File: src/rtl/cmp_debounce_fsm.sv
// Debounces comparator_4bit agb/aeb/alb flags into a hysteretic level with rise/fall/err pulses.
// Optional saturating event counters with a cnt_clr input are enabled by defining CMP_EVT_CNT_EN.
module cmp_debounce_fsm #(
    parameter int DEBOUNCE = 3,
    parameter int DB_W     = 4,
    parameter int CNT_W    = 8
) (
    input  logic             clk,
    input  logic             rst_n,
    input  logic             in_valid,
    input  logic             agb,
    input  logic             aeb,
    input  logic             alb,
    output logic             level,
    output logic             rise_pulse,
    output logic             fall_pulse,
    output logic             err
`ifdef CMP_EVT_CNT_EN
    ,
    input  logic             cnt_clr,
    output logic [CNT_W-1:0] rise_cnt,
    output logic [CNT_W-1:0] fall_cnt,
    output logic [CNT_W-1:0] err_cnt
`endif
);

    typedef enum logic [1:0] {S_LOW, S_RISE, S_HIGH, S_FALL} state_t;
    typedef enum logic [1:0] {C_HI, C_LO, C_EQ, C_BAD} cls_t;

    if (DEBOUNCE < 1 || DEBOUNCE > (2**DB_W) - 1 || CNT_W < 1) begin : g_bad_cfg
        $error("cmp_debounce_fsm: illegal DEBOUNCE/DB_W/CNT_W combination");
    end

    state_t          state;
    logic [DB_W-1:0] dbc;
    logic [DB_W-1:0] dbc_inc;
    logic            at_limit;
    cls_t            cls;
    logic            rise_evt;
    logic            fall_evt;
    logic            err_evt;

    // dbc is always 0 in LOW/HIGH, so at_limit also covers the DEBOUNCE==1 direct jump.
    always_comb begin
        unique case ({agb, aeb, alb})
            3'b100:  cls = C_HI;
            3'b001:  cls = C_LO;
            3'b010:  cls = C_EQ;
            default: cls = C_BAD;
        endcase
        dbc_inc  = dbc + DB_W'(1);
        at_limit = (dbc_inc == DB_W'(DEBOUNCE));
        rise_evt = in_valid && (cls == C_HI) && at_limit &&
                   ((state == S_LOW) || (state == S_RISE));
        fall_evt = in_valid && (cls == C_LO) && at_limit &&
                   ((state == S_HIGH) || (state == S_FALL));
        err_evt  = in_valid && (cls == C_BAD);
    end

    always_ff @(posedge clk or negedge rst_n) begin
        if (!rst_n) begin
            state      <= S_LOW;
            dbc        <= '0;
            level      <= 1'b0;
            rise_pulse <= 1'b0;
            fall_pulse <= 1'b0;
            err        <= 1'b0;
        end else begin
            rise_pulse <= rise_evt;
            fall_pulse <= fall_evt;
            err        <= err_evt;
            if (in_valid) begin
                unique case (state)
                    S_LOW, S_RISE: begin
                        if (cls == C_HI) begin
                            if (at_limit) begin
                                state <= S_HIGH;
                                dbc   <= '0;
                                level <= 1'b1;
                            end else begin
                                state <= S_RISE;
                                dbc   <= dbc_inc;
                            end
                        end else if (cls == C_LO || cls == C_BAD) begin
                            state <= S_LOW;
                            dbc   <= '0;
                        end
                    end
                    S_HIGH, S_FALL: begin
                        if (cls == C_LO) begin
                            if (at_limit) begin
                                state <= S_LOW;
                                dbc   <= '0;
                                level <= 1'b0;
                            end else begin
                                state <= S_FALL;
                                dbc   <= dbc_inc;
                            end
                        end else if (cls == C_HI || cls == C_BAD) begin
                            state <= S_HIGH;
                            dbc   <= '0;
                        end
                    end
                    default: begin
                        state <= S_LOW;
                        dbc   <= '0;
                    end
                endcase
            end
        end
    end

`ifdef CMP_EVT_CNT_EN
    always_ff @(posedge clk or negedge rst_n) begin
        if (!rst_n) begin
            rise_cnt <= '0;
            fall_cnt <= '0;
            err_cnt  <= '0;
        end else if (cnt_clr) begin
            rise_cnt <= '0;
            fall_cnt <= '0;
            err_cnt  <= '0;
        end else begin
            if (rise_evt && rise_cnt != '1) rise_cnt <= rise_cnt + CNT_W'(1);
            if (fall_evt && fall_cnt != '1) fall_cnt <= fall_cnt + CNT_W'(1);
            if (err_evt  && err_cnt  != '1) err_cnt  <= err_cnt  + CNT_W'(1);
        end
    end
`endif

endmodule

File: config.mk
export PLATFORM = asap7
export DESIGN_NAME = cmp_debounce_fsm
export DESIGN_NICKNAME = d
export VERILOG_FILES = /design/src/rtl/cmp_debounce_fsm.sv
export SDC_FILE = /design/constraint.sdc
export NUM_CORES = 1
export LEC_CHECK = 0
export BUFFER_PORTS_ARGS = -buffer_cell BUFx2_ASAP7_75t_R
export CAP_MARGIN = 20
export CORE_MARGIN = 2
export CORE_UTILIZATION = 50
export CORNER = WC
export CTS_BUF_LIST = BUFx4_ASAP7_75t_R BUFx8_ASAP7_75t_R BUFx16f_ASAP7_75t_R
export DETAILED_ROUTE_END_ITERATION = 6
export PLACE_DENSITY_LB_ADDON = 0.05
export SLEW_MARGIN = 0
export SYNTH_ARGS = -nofsm -noshare
export SYNTH_HDL_FRONTEND = slang
export SYNTH_SLANG_ARGS = --single-unit
File: constraint.sdc
# times in ps, capacitances in fF
create_clock -name clk -period 450 [get_ports clk]
set_input_delay 90 -clock clk [delete_from_list [all_inputs] [get_ports clk]]
set_output_delay 90 -clock clk [all_outputs]
set_load 0.5 [all_outputs]
After elaboration in Yosys (flattened, before gate mapping)
Cells that the tools add are included.
{"block": "word_totals", "ff_bits": 10, "inputBits": 6, "output_inout_bits": 4, "wordCells": 58}
{"block": "op_classes", "addsub": 1, "eq_ne": 15, "n_mux": 19, "n_reduce_logical": 17}
{"op": "$mux 4", "count": 5}
{"op": "$mux 2", "count": 6}
{"op": "$ne 2x2->1 const B", "count": 4}
{"op": "$pmux 4 s2", "count": 1}
{"op": "$logic_and 1x1->1", "count": 7}
{"op": "$eq 2x2->1 const B", "count": 3}
{"op": "$ne 3x3->1 const B", "count": 2}
{"op": "$pmux 2 s3", "count": 1}
{"op": "$reduce_and 5->1", "count": 1}
{"op": "$add 4x1->4 const B", "count": 1}
{"op": "$eq 2x1->1 const B", "count": 2}
{"op": "$eq 4x2->1 const B", "count": 1}
{"op": "$logic_not 2->1", "count": 2}
{"op": "$logic_or 1x1->1", "count": 4}
{"op": "$mux 1", "count": 4}
{"op": "$pmux 2 s2", "count": 1}
{"op": "$reduce_or 2->1", "count": 2}
{"op": "$eq 3x1->1 const B", "count": 1}
{"op": "$eq 3x2->1 const B", "count": 1}
{"op": "$eq 3x3->1 const B", "count": 1}
{"op": "$reduce_and 3->1", "count": 1}
{"op": "$pmux 1 s2", "count": 1}

Depth between registers and ports, before layout
Gate-level depths: netlist of the first run.
{"block": "logic_depth", "depth_word": 7, "mapped_depth": 6, "depth_no_buf": 4}

Least setup slack after synthesis of the first run
OpenSTA, ideal clock, no wires.
{"block": "synth_path", "path_kind": "flip-flop to flip-flop", "startpoint": "register dbc[3]", "endpoint": "register state[1]", "setup_time_ps": 10.6, "t_arrival_ps": 338.3, "t_required_ps": 439.4, "setup_slack_ps": 101.1, "stages_incl_launch_ff": 6, "n_path_buf": 1, "synth_period_minus_slack_ps": 348.9, "cell_sequence": "DFFASRHQNx1 > NAND2x2 > OR5x1 > OR3x1 > OA211x2 > BUFx6f"}
{"block": "synth_via", "elab_chain_cells": 5, "word_cells_on_any_way": 7, "classes_between": "add/sub: 1; eq/ne: 1; mux: 5"}
{"element": "from (decl)", "line_no": "35", "text": "logic [DB_W-1:0] dbc;"}
{"element": "from (signal assigned)", "line_no": "82", "text": "dbc <= dbc_inc;"}
{"element": "from (signal assigned)", "line_no": "97", "text": "dbc <= dbc_inc;"}
{"element": "$add 4x1->4 *", "line_no": "51", "text": "dbc_inc = dbc + DB_W'(1);"}
{"element": "$eq 4x2->1 *", "line_no": "52", "text": "at_limit = (dbc_inc == DB_W'(DEBOUNCE));"}
{"element": "$mux 2, on equally long branches", "line_no": "91, 76"}
{"element": "$mux 2, on equally long branches", "line_no": "90, 75"}
{"element": "$pmux 2 s2 *", "line_no": "73", "text": "unique case (state)"}
{"element": "to (signal assigned)", "line_no": "77", "text": "state <= S_HIGH;"}
{"element": "to (signal assigned)", "line_no": "92", "text": "state <= S_LOW;"}
{"element": "to (signal assigned)", "line_no": "96", "text": "state <= S_FALL;"}
{"element": "to (decl)", "line_no": "34", "text": "state_t state;"}
Mark *: on every way between the ends. The rest lies on a longest branch, timed or not.
A chain may end at the register's enable or synchronous reset.

Worst setup path in the final report of the first run
{"block": "layout_path", "startpoint": "register dbc[2]", "endpoint": "register fall_pulse"}
{"block": "layout_via", "elab_chain_cells": 4}
{"element": "$add 4x1->4", "line_no": "51"}
{"element": "$eq 4x2->1", "line_no": "52"}
{"element": "$logic_and 1x1->1 (2 in series)", "line_no": "55", "text": "fall_evt = in_valid && (cls == C_LO) && at_limit &&"}
{"element": "net fall_evt", "line_no": "40", "text": "logic fall_evt;"}
{"element": "to (signal assigned)", "line_no": "70", "text": "fall_pulse <= fall_evt;"}
{"element": "to (decl)", "line_no": "16", "text": "output logic fall_pulse,"}
The timed path passes the listed nets, and every way through them passes these cells.

==> results_dict.tcl, run 1 <==
set metrics [dict create \
    status "complete, no violations" \
    critPathMaxFanout 6 \
    postSynthCellCount 62 \
    grt_overflow 0 \
    yosysTopAreaCellShare_pct 41.3 \
    die_x_um 8.06 \
    sequentialPowerShare_pct 34.4 \
    area_delta_synth_final_pct 22.6 \
    cpMaxStageDelayCell "DFFASRHQNx1" \
    clock_sinks 9 \
    core.rowCount 14 \
    p_clk_share_pct 52.7 \
    portBuffers 9 \
    drtAntennaViolNets 0 \
    p_int_mw 0.0261 \
    crit_required_ps 488 \
    htree_levels 1 \
    grt_pass1_vias 512 \
    diodes 0 \
    setup_viol 0 \
    grt_max_degree 10 \
    slew_viol_final 0 \
    timing.final.crit_share_pct 77.6 \
    yosysWarnings 1 \
    io-pin-count 10 \
    dpl_cell_area_um2 9.71 \
    first_pass_iters 3 \
    power.density_nw_per_um2 3520 \
    cap_viol_max_count 0 \
    wl_per_cell_um 1.33 \
    hold_path.class "primary input to asynchronous set/reset pin" \
    place_congestion 0.504 \
    drive_gt1_share_pct 33.8 \
    cts_resized 0 \
    start_util_pct 54.6 \
    insertion_delay_ps 67 \
    share_comb_of_total_power_pct 12.9 \
    synthTopCellsByArea "DFFASRHQNx1 41%, OA211x2 8.5%, INVx1 7.4%, AO221x1 5.3%, AND2x2 4.2%" \
    ys_seq_elements 9 \
    dp_hpwl_um 113 \
    post_cts.repair.setup_buffers 0 \
    die_h_um 8.06 \
    synth_area_per_cell_um2 0.133 \
    syn_area_um2 8.25 \
    die_area_um2 65.0 \
    crit_arrival_ps 387 \
    holdBufCountCts 0 \
    drtIter0Drc 56 \
    path_clk_slew_ps 21 \
    p_leak_nw 101 \
    ys_seq_area_share_pct 41.3 \
    finalSetupTns_ps 0 \
    cts_max_path_buffers 2 \
    drc 0 \
    grt_pass1_wl_um 239 \
    clock_skew_ps 2.05 \
    grt_use_total_pct 2.96 \
    rsz0062_at_grt "false" \
    hold_viol 0 \
    slowest_delay_ps 126 \
    yosysTopAreaCell "DFFASRHQNx1" \
    synth.distinct_cells 22 \
    fmaxAchievable_mhz 2860 \
    cp_num_buf_inv 1 \
    start_kind "flip-flop" \
    final_common_cell "INVx1" \
    final_nets 87 \
    final_util_pct 67.0 \
    p_sw_share_pct 26.4 \
    routed_wl_um 144 \
    layout_common_cells "14 x INVx1, 9 x DFFASRHQNx1, 9 x TIEHIx1, 9 x BUFx2, 6 x OA211x2" \
    root_buffer "BUFx4" \
    layout_min_cycle_time_ps 349 \
    crit_type "flip-flop to flip-flop" \
    cts_tree "built" \
    design_area_um2 10.1 \
    relSlewSlack_pct 67.5 \
    critPathCaptureType "flip-flop" \
    core_um2 15.1 \
    worstMarginPinSlew_ps 104 \
    peakVddDrop_uv 1090 \
    power.switching_mw 0.00938 \
    cp_cell_sequence "NAND2x2 > OR5x1 > OR4x2 > INVx1" \
    routed_via_density 5.44 \
    via_count 588 \
    crit_family "simple AND/OR/NAND/NOR gates" \
    cts_made_buffers 3 \
]
## registers in the layout, summed over array words and instances, names as in the netlist
register    cells
fall_pulse      1
level           1
dbc             4
state           1
rise_pulse      1
err             1
## metrics by stage
step | total power [mW] | hold WS (ps) | setup WS (ps) | std cells
after floorplan | 0.0154 | 61.8 | 101 | 70
after global placement | 0.0171 | 96.1 | 100 | 104
after detailed placement | 0.0171 | 96.1 | 102 | 104
after CTS | 0.0359 | 22.2 | 101 | 108
after global routing | 0.0374 | 20.5 | 93.6 | 108
final | 0.0356 | 21.9 | 101 | 108
## final timing paths
kind | cells past startpoint | start | slack, ps | end
min in group clk | 2 | agb | 63 | rise_pulse
max | 4 | dbc[2] | 101 | fall_pulse
max in group asynchronous | 1 | rst_n | 411 | state[1]
min reg2reg | 2 | level | 107 | level
max reg2reg | 4 | dbc[2] | 101 | fall_pulse
min | 1 | rst_n | 22 | dbc[1]
## cells by family after synthesis
family	synth area share [%]
XOR/XNOR	1.94
other	0.530
AND/OR/NAND/NOR	24.0
AO/OA/AOI/OAI	20.3
flip-flops	41.3
buffers and inverters	11.8
## power groups by stage
stage	Combinational [mW]	Sequential, mW	Clock, mW
global route	0.00490	0.0123	0.0202
detailed placement	0.00460	0.0125	0
floorplan	0.00294	0.0124	0
global placement	0.00458	0.0125	0
finish	0.00460	0.0122	0.0187
CTS	0.00461	0.0122	0.0190
## cell type report
| cell class | instances | area, µm² |
|---|---|---|
| clock buffer | 4 | 0.408 |
| fill | 88 | 4.99 |
| inverter | 14 | 0.612 |
| multi-input combinational | 35 | 3.82 |
| sequential | 9 | 3.41 |
| tap | 28 | 0.816 |
| tie | 9 | 0.394 |
| timing repair buffer | 9 | 0.656 |
## cells in the mapped netlist (all sizes together)
master,instances
AO22,2
OR4,1
XNOR2,1
AND2,4
TIEHI,1
OR5,1
OA21,1
AND4,1
NOR2,3
OA211,6
AO21,2
AND3,3
BUF,3
AND5,1
DFFASRHQN,9
NOR3,1
AO221,3
OR3,3
INV,14
NAND2,2
## worst register-to-register path, stage by stage, from the launching register on
cell and delay [ps]:
DFFASRHQNx1 126, NAND2x2 27, OR5x1 81, OR4x2 71
INVx1 16
## routing by layer
metal | vias up | global-route usage (%) | routed length (µm)
M1 | 239 | - | -
M2 | 316 | 6.64 | 62
M3 | 28 | 4.39 | 59
M4 | 5 | 1.30 | 14
M5 | 0 | 2.45 | 7
M6 | 0 | 0 | 0
M7 | - | 0 | 0
No activity file was read; power rests on OpenSTA's default activity.
==> run 2: changes to the inputs <==
clock period = 335 ps   (was 450 ps; I/O delays follow)
==> results_dict.tcl, run 2 (synthesis gave the netlist of run 1 again) <==
set metrics [dict create \
    status "complete, no violations" \
    ff2ff_path_depth 4 \
    place_ws_ps 20.6 \
    start_kind "flip-flop" \
    clock_sinks 9 \
    slew_viol_final 0 \
    endpoint "dbc[3]" \
    holdWs_ps 21.8 \
    layout_min_cycle_time_ps 319 \
    cts_made_buffers 3 \
    regMostFlops "dbc" \
    grt_use_total_pct 2.89 \
    cts_tree "built" \
    hold_viol 0 \
    rsz0062_at_grt "false" \
    fill_cells 86 \
    share_comb_of_total_power_pct 14.8 \
    drc 0 \
    worstMarginPinSlew_ps 65.2 \
    sequentialPowerShare_pct 33.4 \
    timing.final.crit_share_pct 95.3 \
    crit_type "flip-flop to flip-flop" \
    diodes 0 \
    grt_max_degree 10 \
    design_area_um2 10.6 \
    core_um2 15.1 \
    p_clk_share_pct 51.8 \
    drtIter0Drc 42 \
    power.switching_mw 0.0126 \
    dp_hpwl_um 118 \
    die_h_um 8.06 \
    regArea_um2 3.41 \
    htree_levels 1 \
    wl_m4_um 22 \
    wl_m2_um 60 \
    dpl_cell_area_um2 10.1 \
    core.rowCount 14 \
    start_util_pct 54.6 \
    finalSetupTns_ps 0 \
    drtAntennaViolNets 0 \
    fmaxAchievable_mhz 3130 \
    die_x_um 8.06 \
    cts_max_path_buffers 2 \
    grt_overflow 0 \
    final_nets 94 \
    p_leak_nw 110 \
    r2r-start "state[1]" \
    critPathMaxFanout 4 \
    peakVddDrop_uv 1770 \
    r2r-end "dbc[3]" \
    first_pass_iters 4 \
    p_sw_share_pct 26.1 \
    routed_via_density 5.53 \
    cap_viol_max_count 0 \
    layout_common_cells "16 x BUFx2, 14 x INVx1, 9 x DFFASRHQNx1, 9 x TIEHIx1, 6 x OA211x2" \
    cp-startpoint "state[1]" \
    power.density_nw_per_um2 4530 \
    wl_per_cell_um 1.30 \
    die_area_um2 65.0 \
    path_clk_slew_ps 21 \
    multi_input_area_um2 3.82 \
    area_delta_synth_final_pct 28.8 \
    crit_arrival_ps 357 \
    clock_skew_ps 2.43 \
    grt_pass1_vias 523 \
    final_common_cell "BUFx2" \
    post_cts.repair.setup_buffers 0 \
    via_count 636 \
    relSlewSlack_pct 79.6 \
    top_layer "M5" \
    final_critical_path_setup_slack_ps 15.7 \
    routed_wl_um 149 \
    root_buffer "BUFx4" \
    m3_length_um 61 \
    largest_reg_flops 4 \
    drive_gt1_share_pct 39.1 \
    insertion_delay_ps 66 \
    crit_required_ps 372 \
    io-pin-count 10 \
    portBuffers 9 \
    grt_pass1_wl_um 241 \
    setup_viol 0 \
    hold_path.class "primary input to asynchronous set/reset pin" \
    critPathCaptureType "flip-flop" \
    reg2reg_slack_ps 16 \
    place_congestion 0.518 \
    p_int_mw 0.0355 \
]
run 2: cell type report:
cell class	instances	area share, %
multi-input cells	35	35.9
flip-flops and latches	9	32.1
repair buffers	16	11.0
well taps	28	7.68
inverters	14	5.76
clock buffers	4	3.84
tie cells	9	3.70
run 2: how the worst min path moves through the flow:
stage | from | slack [ps] | end
after floorplan | rst_n | 39 | dbc[0]
after detailed placement | rst_n | 73 | dbc[0]
after CTS | rst_n | 22 | dbc[2]
after global placement | rst_n | 73 | dbc[3]
final | rst_n | 22 | dbc[0]
after global routing | rst_n | 22 | dbc[0]
run 2: worst max-delay path: stages, from the launching register on:
cell and delay (ps):
DFFASRHQNx1 101, INVx1 32, AND3x1 58, OA211x2 55
AO221x1 43
run 2: repair_timing:
item | in CTS | in global routing
hold buffers | 1 | 0
gates resized for setup | 0 | 0
hold endpoints to repair | 4 | 0
run 2: power by group through the flow:
stage	logic, mW	registers [mW]	clock network, mW
6_report	0.00714	0.0161	0.0249
5_1_grt	0.00749	0.0161	0.0263
4_1_cts	0.00710	0.0161	0.0251
3_5_place_dp	0.00693	0.0164	0
3_3_place_gp	0.00694	0.0164	0
2_1_floorplan	0.00393	0.0167	0
run 2: metal layers:
| metal | GRT usage [%] | vias to the layer above |
|---|---|---|
| M1 | - | 253 |
| M2 | 6.58 | 320 |
| M3 | 4.62 | 57 |
| M4 | 1.61 | 6 |
| M5 | 1.50 | 0 |
| M6 | 0 | 0 |
| M7 | 0 | - |
run 2: per-stage QoR:
stage / util (%) / std cells / power, mW
after floorplan: - / 70 / 0.0206
after global placement: 67.2 / 110 / 0.0234
after detailed placement: 67.2 / 110 / 0.0234
after CTS: 70.4 / 115 / 0.0483
after global routing: 70.4 / 115 / 0.0499
final: 70.4 / 115 / 0.0482
==> run 3: changes to the inputs <==
ABC_AREA = 1   (was default)
RECOVER_POWER = 50   (was default)
==> results_dict.tcl, run 3 <==
set metrics [dict create \
    timing.final.crit_share_pct 92.1 \
    relSlewSlack_pct 70.8 \
    place_congestion 0.504 \
    post_cts.repair.setup_buffers 0 \
    slowest_delay_ps 108 \
    final_nets 87 \
    total_power_mw 0.0681 \
    ys.flop_type "DFFASRHQNx1" \
    core_um2 14.9 \
    insertion_delay_ps 66 \
    drive_gt1_share_pct 36.3 \
    critPathCaptureType "flip-flop" \
    power.density_nw_per_um2 6590 \
    die_h_um 8.04 \
    synth-async-reset-ratio_pct 100 \
    largest_reg_flops 4 \
    status "complete, no violations" \
    synth.distinct_cells 18 \
    synthAdderAreaFrac_pct 0 \
    synth_area_per_cell_um2 0.141 \
    holdWs_ps 21.3 \
    synth_comb_area_leader "simple AND/OR/NAND/NOR gates" \
    drtAntennaViolNets 0 \
    crit_arrival_ps 346 \
    cp_cell_sequence "INVx2 > NAND2x2 > NOR2x2 > AOI21x1 > NOR2x2 > NOR2x2" \
    clock_skew_ps 2.36 \
    grt_pass1_vias 481 \
    worstMarginPinSlew_ps 93.6 \
    core.rowCount 14 \
    syn_area_um2 8.17 \
    portBuffers 9 \
    cts_max_path_buffers 2 \
    cp-startpoint "dbc[1]" \
    grt_max_degree 10 \
    yosys.area_share.simple_pct 30.9 \
    finalSetupTns_ps 0 \
    ys_seq_elements 9 \
    yosysTopAreaCellShare_pct 41.8 \
    start_util_pct 54.8 \
    postSynthCellCount 58 \
    synthTopCellsByArea "DFFASRHQNx1 42%, NOR2x2 8.9%, NAND2x1 8.6%, XOR2x2 5.9%, OAI21x1 5.7%" \
    critPathMaxFanout 3 \
    layout_min_cycle_time_ps 309 \
    reg2reg_slack_ps 26 \
    slew_viol_final 0 \
    routed_wl_um 117 \
    setup_viol 0 \
    wl_per_cell_um 1.08 \
    dp_hpwl_um 103 \
    hold_path.class "primary input to asynchronous set/reset pin" \
    r2r-end "dbc[0]" \
    synth-compound-area-share_pct 10.7 \
    rsz0062_at_grt "false" \
    io-pin-count 10 \
    grt_pass1_wl_um 212 \
    p_leak_nw 96.7 \
    root_buffer "BUFx4" \
    cts_tree "built" \
    cp_common_cell "NOR2x2" \
    area_delta_synth_final_pct 26.6 \
    cts_made_buffers 3 \
    crit_type "flip-flop to flip-flop" \
    htree_levels 1 \
    diodes 0 \
    ys_seq_area_share_pct 41.8 \
    die_x_um 8.04 \
    clock_sinks 9 \
    die_area_um2 64.6 \
    synthTopCellsByCount "10 x INVx1, 9 x DFFASRHQNx1, 8 x NAND2x1, 5 x NOR2x2" \
    yosysMostFrequentCell "INVx1" \
    drc 0 \
    start_kind "flip-flop" \
    regMostFlops "dbc" \
    layout_common_cells "11 x INVx1, 11 x BUFx2, 9 x DFFASRHQNx1, 9 x TIEHIx1, 8 x NAND2x1" \
    cpMaxStageDelayCell "DFFASRHQNx1" \
    cap_viol_max_count 0 \
    peakVddDrop_uv 1660 \
    drtIter0Drc 3 \
    hold_viol 0 \
    grt_use_total_pct 2.49 \
    first_pass_iters 2 \
    crit_required_ps 372 \
    ff2ff_path_depth 6 \
    yosysWarnings 1 \
    r2r-start "dbc[1]" \
    path_clk_slew_ps 22 \
    routed_via_density 4.44 \
    yosysTopAreaCell "DFFASRHQNx1" \
    synth_xor_area_share_pct 5.89 \
    via_count 480 \
    grt_overflow 0 \
    fmaxAchievable_mhz 3240 \
]
-- run 3: layout make-up --
type | instances | area [µm²]
Multi-Input combinational cell | 33 | 3.88
Inverter | 14 | 0.671
Clock inverter | 1 | 0.0583
Sequential cell | 9 | 3.41
Tie cell | 9 | 0.394
Tap cell | 28 | 0.816
Clock buffer | 3 | 0.306
Timing Repair Buffer | 11 | 0.802
Fill cell | 103 | 4.56
-- run 3: metal layers --
metal	routed length [µm]	GRT usage (%)
M2	51	5.35
M3	52	4.51
M4	8	1.24
M5	4	1.13
M6	0	0
M7	0	0
-- run 3: how the worst max path moves through the flow --
stage,to,depth (start not counted)
after floorplan,dbc[1],5
final,dbc[0],6
after global routing,dbc[0],6
after CTS,dbc[0],6
after global placement,dbc[1],6
after detailed placement,dbc[0],6
-- run 3: what timing repair did --
action | in CTS | in global routing
endpoints found under the hold margin | 9 | 0
hold buffers | 1 | 0
resized for setup | 0 | 0
-- run 3: cell families after synthesis --
family | count (synthesis)
AOI/OAI and AO/OA | 7
xor gates and xnor gates | 3
buffers and inverters | 15
DFF | 9
other | 1
and+or+nand+nor | 23
-- run 3: power breakdown --
group          leakage [nW]  internal, mW  switching [mW]  total, mW
registers              18.9        0.0223         0.00315     0.0254
clock network          5.66        0.0131         0.00870     0.0218
logic                  72.1       0.00812          0.0127     0.0209
-- run 3: through the flow --
| step | worst slack [ps] | cell area [µm²] | util [%] | cells |
|---|---|---|---|---|
| finish | 26.4 | 10.3 | 69.4 | 108 |
| global route | 13.6 | 10.3 | 69.4 | 108 |
| CTS | 26.7 | 10.4 | 69.5 | 108 |
| detailed placement | 25.6 | 9.91 | 66.5 | 103 |
| global placement | 28.7 | 9.91 | 66.5 | 103 |
| floorplan | 31.4 | 8.51 | - | 66 |
-- run 3: worst max-delay path: cells and delay by family, from the launching register on --
kind | cells | cell delay [ps]
flops | 1 | 108
compound gates | 1 | 38
buf+inv | 1 | 25
simple gates | 4 | 108
